<file path="config.mk">
export PLATFORM = asap7
export DESIGN_NAME = fb_pixel_writer
export DESIGN_NICKNAME = d
export VERILOG_FILES = /design/src/rtl/fb_pkg.sv /design/src/rtl/fb_pix_fifo.sv /design/src/rtl/fb_pixel_writer.sv
export SDC_FILE = /design/constraint.sdc
export NUM_CORES = 1
export LEC_CHECK = 0
export BUFFER_PORTS_ARGS = -buffer_cell BUFx2_ASAP7_75t_R
export CORE_MARGIN = 1
export CORE_UTILIZATION = 40
export CORNER = BC
export DETAILED_ROUTE_END_ITERATION = 12
export PLACE_DENSITY = 0.64
export SYNTH_ARGS = -nofsm -noshare
export SYNTH_HDL_FRONTEND = slang
export SYNTH_SLANG_ARGS = --single-unit
</file>
<file path="constraint.sdc">
# times in ps, capacitances in fF
create_clock -name clk -period 336 [get_ports clk]
set_input_delay 67.2 -clock clk [delete_from_list [all_inputs] [get_ports clk]]
set_output_delay 67.2 -clock clk [all_outputs]
set_load 1 [all_outputs]
</file>
<file path="src/rtl/fb_pkg.sv">
`default_nettype none
// +----------------------------------------------------------------------+
// | fb_pkg                                                               |
// | Shared framebuffer geometry, pixel entry type and writer FSM states. |
// | Rev 1.0                                                              |
// +----------------------------------------------------------------------+
package fb_pkg;
   localparam int H_RES    = 160;
   localparam int V_RES    = 120;
   localparam int FB_WORDS = 19200;
   localparam int ADDR_W   = 15;
   localparam int COLOUR_W = 3;

   typedef logic [COLOUR_W-1:0] colour_t;

   typedef struct packed {
      logic [ADDR_W-1:0] addr;
      colour_t           colour;
   } pix_entry_t;

   typedef enum logic [0:0] {
      IDLE  = 1'b0,
      CLEAR = 1'b1
   } fbw_state_t;
endpackage
`default_nettype wire

</file>
<file path="src/rtl/fb_pix_fifo.sv">
`default_nettype none
// +----------------------------------------------------------------------+
// | fb_pix_fifo                                                          |
// | Synchronous FIFO of pixel entries with push, pop and flush.          |
// | Rev 1.0                                                              |
// +----------------------------------------------------------------------+
module fb_pix_fifo
   import fb_pkg::*;
#(
   parameter int DEPTH = 4
) (
   input  logic                     clk,
   input  logic                     reset,
   input  logic                     i_push,
   input  logic                     i_pop,
   input  logic                     i_flush,
   input  pix_entry_t               i_wr_data,
   output pix_entry_t               o_rd_data,
   output logic [$clog2(DEPTH):0]   o_count,
   output logic                     o_full,
   output logic                     o_empty
);
   localparam int c_PTR_W = $clog2(DEPTH);

   pix_entry_t                r_mem [DEPTH];
   logic [c_PTR_W-1:0]        r_wr_ptr;
   logic [c_PTR_W-1:0]        r_rd_ptr;
   logic [c_PTR_W:0]          r_count;

   // Flush wins over any same-cycle push or pop
   always_ff @(posedge clk or posedge reset) begin
      if (reset) begin
         r_wr_ptr <= '0;
         r_rd_ptr <= '0;
         r_count  <= '0;
      end else if (i_flush) begin
         r_wr_ptr <= '0;
         r_rd_ptr <= '0;
         r_count  <= '0;
      end else begin
         if (i_push) r_wr_ptr <= r_wr_ptr + 1'b1;
         if (i_pop)  r_rd_ptr <= r_rd_ptr + 1'b1;
         case ({i_push, i_pop})
            2'b10:   r_count <= r_count + 1'b1;
            2'b01:   r_count <= r_count - 1'b1;
            default: r_count <= r_count;
         endcase
      end
   end

   always_ff @(posedge clk) begin
      if (i_push && !i_flush) r_mem[r_wr_ptr] <= i_wr_data;
   end

   assign o_rd_data = r_mem[r_rd_ptr];
   assign o_count   = r_count;
   assign o_full    = (r_count == (c_PTR_W+1)'(DEPTH));
   assign o_empty   = (r_count == '0);
endmodule
`default_nettype wire

</file>
<file path="src/rtl/fb_pixel_writer.sv">
`default_nettype none
// +----------------------------------------------------------------------+
// | fb_pixel_writer                                                      |
// | Buffers drawn pixels and commits them (or a full-screen clear) to    |
// | the framebuffer through an arbitrated write slot.                    |
// | Rev 1.0                                                              |
// +----------------------------------------------------------------------+
module fb_pixel_writer
   import fb_pkg::*;
#(
   parameter int FIFO_DEPTH = 4,
   parameter int H_RES      = 160,
   parameter int V_RES      = 120
) (
   input  logic                clk,
   input  logic                reset,
   input  logic                pix_wr,
   input  logic [8:0]          pix_x,
   input  logic [8:0]          pix_y,
   input  logic [2:0]          pix_colour,
   output logic                pix_ready,
   input  logic                clear_req,
   input  logic [2:0]          clear_colour,
   input  logic                mem_grant,
   output logic                mem_we,
   output logic [14:0]         mem_addr,
   output logic [2:0]          mem_data,
   output logic                busy,
   output logic [7:0]          drop_count
);
   fbw_state_t                r_state;
   logic [ADDR_W-1:0]         r_sweep;
   colour_t                   r_clear_colour;
   logic                      r_mem_we;
   logic [ADDR_W-1:0]         r_mem_addr;
   colour_t                   r_mem_data;
   logic [7:0]                r_drop_count;

   logic                      w_idle;
   logic                      w_ready;
   logic                      w_in_range;
   logic                      w_clear_start;
   logic                      w_push;
   logic                      w_pop;
   logic                      w_drop;
   pix_entry_t                w_new_entry;
   pix_entry_t                w_head;
   logic [$clog2(FIFO_DEPTH):0] w_count;
   logic                      w_full;
   logic                      w_empty;

   assign w_idle        = (r_state == IDLE);
   assign w_ready       = w_idle && !w_full;
   assign w_in_range    = (int'(pix_x) < H_RES) && (int'(pix_y) < V_RES);
   assign w_clear_start = w_idle && clear_req;
   assign w_push        = pix_wr && w_ready && w_in_range && !w_clear_start;
   assign w_drop        = pix_wr && !w_push;
   // A clear request discards the queue, so nothing is popped that cycle
   assign w_pop         = w_idle && mem_grant && !w_empty && !w_clear_start;

   // y*160 as (y<<7)+(y<<5); only in-range coordinates ever reach the FIFO
   assign w_new_entry.addr   = ADDR_W'({pix_y, 7'b0}) + ADDR_W'({pix_y, 5'b0})
                               + ADDR_W'(pix_x);
   assign w_new_entry.colour = pix_colour;

   fb_pix_fifo #(
      .DEPTH (FIFO_DEPTH)
   ) u_fifo (
      .clk       (clk),
      .reset     (reset),
      .i_push    (w_push),
      .i_pop     (w_pop),
      .i_flush   (w_clear_start),
      .i_wr_data (w_new_entry),
      .o_rd_data (w_head),
      .o_count   (w_count),
      .o_full    (w_full),
      .o_empty   (w_empty)
   );

   always_ff @(posedge clk or posedge reset) begin
      if (reset) begin
         r_state        <= IDLE;
         r_sweep        <= '0;
         r_clear_colour <= '0;
         r_mem_we       <= 1'b0;
         r_mem_addr     <= '0;
         r_mem_data     <= '0;
      end else begin
         r_mem_we <= 1'b0;
         case (r_state)
            IDLE: begin
               if (clear_req) begin
                  r_clear_colour <= clear_colour;
                  r_sweep        <= '0;
                  r_state        <= CLEAR;
               end else if (w_pop) begin
                  r_mem_we   <= 1'b1;
                  r_mem_addr <= w_head.addr;
                  r_mem_data <= w_head.colour;
               end
            end
            CLEAR: begin
               if (mem_grant) begin
                  r_mem_we   <= 1'b1;
                  r_mem_addr <= r_sweep;
                  r_mem_data <= r_clear_colour;
                  r_sweep    <= r_sweep + 1'b1;
                  if (r_sweep == ADDR_W'(FB_WORDS - 1)) r_state <= IDLE;
               end
            end
            default: r_state <= IDLE;
         endcase
      end
   end

   always_ff @(posedge clk or posedge reset) begin
      if (reset) begin
         r_drop_count <= '0;
      end else if (w_drop && (r_drop_count != 8'hFF)) begin
         r_drop_count <= r_drop_count + 8'd1;
      end
   end

   assign pix_ready  = w_ready;
   assign busy       = !w_idle || (w_count != '0);
   assign mem_we     = r_mem_we;
   assign mem_addr   = r_mem_addr;
   assign mem_data   = r_mem_data;
   assign drop_count = r_drop_count;
endmodule
`default_nettype wire

</file>
==> impl_metrics.toml, run 1 <==
[place]
io_buffer_count = 57
dp_hpwl_um = 1243
placed_cell_area_um2 = 104.5
place_inst = 946
gp_congestion = 0.5522

[clock_tree]
clock-sinks = 125
cts_resized = 0
clk_path_buf_depth = 2
cts_setup_buffers = 0
clkLatencyLatePin_ps = 62
cts_buffers = 17
cts_tree = "done"
holdBufCountCts = 0
htree_num_levels = 4
cts.clk_slew.worst_paths_ps = 12
cts-root-buf = "BUFx4"

[sta]
tns_ps = 0
finalHoldViolCount = 0
slew_headroom = 0.5850
setup_viol_count_final = 0
tightestPinTransition_ps = 132.8
max_freq_mhz = 3676
fin_crit_sh = 0.8097
rsz0062_at_grt = "false"
skew_ps = 4.446
post-route-min-period_ps = 272.1
final_max_slew_viol_count = 0

[logic_synthesis]
synth_flop_cell = "DFFHQNx1"
netlist_area_um2 = 96.42
avgSynthCellArea_um2 = 0.1292
synth-seq-area-share = 0.4261
syn_inst = 746
async_flop_share = 0.4240
yosys_register_bits = 125
yosysUniqueCellTypes = 35
yosys_warnings = 1

[global_route]
grt_pass1_vias = 5932
grt_pass1_wl_um = 2940
grt_max_degree = 76
grt_overflow = 0
grtUsageTotal = 0.07472

[cells_and_area]
utilization = 0.4626
layout_commonest_cell = "INVx1"
layout_common_cells = "INVx1, AO21x1, DFFHQNx1"
instances_no_fill = 978
diodes = 0
syn2layout_area_growth_pct = 14.43
nFillCells = 1254
drive_gt1_frac = 0.3241
fin_area_um2 = 110.3
final_nets = 884

[critical_path]
timing.critical_path.buf_inv = 3
slowest_delay_ps = 66
cp_cell_sequence = "BUFx2 > INVx1 > FAx1 > FAx1 > INVx1 > OA21x2 > AO21x1 > AO22x1 > AO221x1 > XNOR2x2 > AO21x2"
worstPathArrival_ps = 321
criticalPathCategory = "in -> reg"
critical-path-top-delay-family = "compound AO/OA/AOI/OAI gates"
end_kind = "flop"
cp_max_fo = 5
critPathLaunchType = "primary input"
cp_slowest_cell = "FAx1"
required_ps = 385

[flow_run]
cap_violations = 0

[detailed_routing]
wl_per_cell_um = 1.869
num_vias = 6604
antenna_left = 0
drt-initial-drc-count = 194
drc = 0
vias_per_cell = 6.753
wirelength_um = 1828
dr.pass1.iters = 3

[power]
power.share.combinational = 0.224
p_per_area_mw_per_mm2 = 15280
p_leak_nw = 68.25
switching_share = 0.2826
power.internal_mw = 1.209
power.switching_uw = 476.3
clkPwrFrac = 0.398
seqPwrFrac = 0.378
finalPower_mw = 1.686
vdd_ir_drop_max_uv = 4773

[die]
rows = 57
ioPinCount = 58
dieArea_um2 = 307.1
core_um2 = 238.5
initial_core_util = 0.4042
die_h_um = 17.53
die_w_um = 17.53

[hold_path]
hp-class = "in -> reg"

[outcome]
run_status = "complete, no violations"
-- power groups by stage --
stage	sequential [mW]	combinational, mW	clock [mW]
after floorplan	0.641	0.314	0
after global placement	0.651	0.377	0
after detailed placement	0.652	0.380	0
after CTS	0.638	0.380	0.676
after global routing	0.641	0.397	0.694
final	0.637	0.378	0.671
-- through the flow --
step                      hold WS, ps  worst slack, ps
after global routing            20.02            54.09
final                           22.31            63.94
after global placement          36.40            1.250
after detailed placement        36.64           -2.318
after floorplan                 35.46            3.811
after CTS                       21.00            63.98
-- cells in the mapped netlist, types with 2 or more instances --
library cell | number | share of area
INVx1 | 103 | 0.047
AO21x1 | 93 | 0.084
DFFHQNx1 | 72 | 0.22
NAND2x1 | 59 | 0.054
DFFASRHQNx1 | 53 | 0.21
AND3x1 | 50 | 0.045
OA21x2 | 41 | 0.043
NOR2x1 | 38 | 0.034
OA211x2 | 38 | 0.046
AND2x2 | 37 | 0.034
BUFx2 | 36 | 0.027
OR3x1 | 30 | 0.027
XNOR2x2 | 16 | 0.027
OR2x2 | 15 | 0.014
XOR2x2 | 10 | 0.017
OR4x1 | 6 | 0.0064
AOI21x1 | 5 | 0.0060
BUFx3 | 5 | 0.0045
BUFx6f | 5 | 0.0076
OAI21x1 | 5 | 0.0060
AO221x1 | 4 | 0.0060
FAx1 | 4 | 0.0085
MAJx2 | 4 | 0.0054
OR5x1 | 3 | 0.0036
AND2x4 | 2 | 0.0030
AO22x1 | 2 | 0.0027
OR3x2 | 2 | 0.0021
-- layout make-up --
cell class              instances  area (µm²)  share of cell area
multi-input cells             471       46.99              0.4259
flip-flops and latches        125       41.09              0.3724
repair buffers                 80       6.284             0.05696
clock buffers                  24       4.826             0.04374
inverters                     103       4.505             0.04084
well taps                     114       3.324             0.03013
tie cells                      53       2.318             0.02101
clock inverters                 8      0.9914            0.008986
-- sequential cells by signal, summed over array words and instances (netlist names) --
| signal | flops |
|---|---|
| r_clear_colour | 3 |
| u_fifo.r_wr_ptr | 2 |
| u_fifo.r_rd_ptr | 2 |
| r_state | 1 |
| mem_data | 3 |
| mem_we | 1 |
| u_fifo.o_count | 3 |
| r_sweep | 15 |
| drop_count | 8 |
| mem_addr | 15 |
| u_fifo.r_mem | 72 |
-- per-layer routing --
metal  routed length [µm]  vias up  GRT usage
M4                    136       46    0.02002
M7                      0        -          0
M2                    801     3651     0.1857
M6                      0        0          0
M3                    845      307     0.1417
M1                      -     2600          -
M5                     44        0    0.01925
-- worst register-to-register path: cells and delay by family, from the launching register on --
kind / cells / stage delay [ps]
and+or+nand+nor: 4 / 159
DFF: 1 / 45
buffers and inverters: 1 / 32
AOI/OAI and AO/OA: 1 / 19
-- kinds of logic after synthesis --
| kind of cell | after synthesis | share of synthesized area |
|---|---|---|
| and+or+nand+nor | 245 | 0.2300 |
| buffers and inverters | 149 | 0.08604 |
| other | 1 | 0.0004537 |
| DFF | 125 | 0.4261 |
| adders and majority gates | 8 | 0.01391 |
| AOI/OAI and AO/OA | 191 | 0.1984 |
| xor gates and xnor gates | 27 | 0.04506 |
-- final timing paths --
check                                    from                  end  slack [ps]  depth (start not counted)
setup / recovery                     pix_y[1]  u_fifo.r_mem[3][16]          64                         11
min in group asynchronous               reset         mem_addr[12]          42                          3
setup reg to reg                      r_state   u_fifo.r_mem[1][3]          77                          6
hold reg to reg            u_fifo.r_mem[2][9]   u_fifo.r_mem[2][9]          37                          1
max in group asynchronous               reset          mem_addr[1]         263                          3
hold / removal                  pix_colour[0]   u_fifo.r_mem[2][0]          22                          2
Power figures use the tool's default switching activity.
==> inputs of run 2 (changes only) <==
- clock period: 336 -> 245 ps (I/O delays scaled with it)
==> impl_metrics.toml, run 2 (synthesis results as in run 1) <==
[detailed_routing]
wl_per_cell_um = 1.782
num_vias = 6690
drt-initial-drc-count = 140
drc = 0
dr.pass1.iters = 4
m3_length_um = 848
wl_m4_um = 129
antenna_left = 0
wl_m2_um = 808
wirelength_um = 1827
vias_per_cell = 6.527

[sta]
slew_headroom = 0.6958
final_max_slew_viol_count = 0
rsz0062_at_grt = "true"
finalHoldViolCount = 0
fin_crit_sh = 0.9846
max_freq_mhz = 4146
post-route-min-period_ps = 241.2
skew_ps = 5.277
tns_ps = 0
setup_viol_count_final = 0
tightestPinTransition_ps = 97.35
setup_slack_ps = 3.778

[clock_tree]
cts.clk_slew.worst_paths_ps = 13
clkLatencyLatePin_ps = 64
cts_tree = "done"
clock-sinks = 125
clk_path_buf_depth = 2
cts_buffers = 17
cts-root-buf = "BUFx4"
htree_num_levels = 4

[place]
dp_hpwl_um = 1320
gp_congestion = 0.5571
pre_cts_slack_ps = -71.03
io_buffer_count = 57

[cells_and_area]
largest_register_ffs = 72
diodes = 0
drive_gt1_frac = 0.3644
layout_common_cells = "INVx1, AO21x1, DFFHQNx1"
final_nets = 931
layout_commonest_cell = "INVx1"
syn2layout_area_growth_pct = 19.36
largest-register = "u_fifo.r_mem"

[die]
ioPinCount = 58
dieArea_um2 = 307.1
die_w_um = 17.53
rows = 57
initial_core_util = 0.4042
die_h_um = 17.53
core_um2 = 238.5

[critical_path]
end_kind = "flop"
criticalPathCategory = "reg -> reg"
worstPathArrival_ps = 299
critPathLaunchType = "flop"
cp_max_fo = 20
required_ps = 303

[global_route]
grt_pass1_wl_um = 2980
grt_max_degree = 76
grt_overflow = 0
grt_pass1_vias = 6113
grtUsageTotal = 0.07530

[power]
vdd_ir_drop_max_uv = 6239
p_leak_nw = 74.35
p_per_area_mw_per_mm2 = 19470

[outcome]
run_status = "complete, no violations"

[hold_path]
hp-class = "in -> reg"

[flow_run]
cap_violations = 0
[run 2: worst max-delay path: stages (launching register included)]
cell	delay, ps
DFFASRHQNx1	45
AND2x4	21
OR5x1	39
BUFx3	19
NOR3x2	14
BUFx6f	16
AND3x1	22
BUFx6f	20
NOR2x1	11
AO21x1	16
[run 2: layout make-up]
| cell class | count | area, µm² |
|---|---|---|
| Fill cell | 1267 | 123.4 |
| Tie cell | 53 | 2.318 |
| Tap cell | 114 | 3.324 |
| Sequential cell | 125 | 41.09 |
| Clock inverter | 13 | 1.648 |
| Multi-Input combinational cell | 471 | 47.02 |
| Clock buffer | 19 | 3.601 |
| Timing Repair Buffer | 127 | 11.49 |
| Inverter | 103 | 4.593 |
[run 2: metal layers]
layer	global-route usage	part of all wire
M6	0	0
M4	0.02156	0.071
M5	0.01859	0.022
M3	0.1420	0.46
M2	0.1878	0.44
M7	0	0
[run 2: metrics by stage]
| step | util | total power [mW] | instances | area (µm²) | hold slack, ps |
|---|---|---|---|---|---|
| floorplan | - | 1.311 | 798 | 98.88 | 35.46 |
| finish | 0.4825 | 2.240 | 1025 | 115.1 | 3.136 |
| CTS | 0.4821 | 2.253 | 1024 | 115.0 | 1.679 |
| detailed placement | 0.4597 | 1.453 | 992 | 109.7 | 36.67 |
| global placement | 0.4597 | 1.448 | 992 | 109.7 | 36.57 |
| global route | 0.4825 | 2.307 | 1025 | 115.1 | 0.7693 |
[run 2: report_power, final]
part           switching [mW]  leakage (nW)  internal [mW]
combinational           0.253          53.7          0.312
sequential             0.0579          16.3          0.806
clock                   0.365          4.36          0.446
[run 2: final timing paths]
check	from	slack [ps]	to	depth (start not counted)
min reg2reg	u_fifo.r_mem[2][9]	37	u_fifo.r_mem[2][9]	1
min in group asynchronous	reset	7	drop_count[5]	3
min	pix_colour[0]	3	u_fifo.r_mem[2][0]	2
max in group asynchronous	reset	206	r_sweep[7]	3
max	r_state	4	u_fifo.r_mem[2][2]	9
max reg2reg	r_state	4	u_fifo.r_mem[2][2]	9
[run 2: what timing repair did]
item                                   CTS  global route
gates resized for setup                  4             2
hold buffers                             0             0
setup endpoints to repair                5            12
pin swaps                                3             1
setup buffers                            0             1
endpoints found under the hold margin    0             0
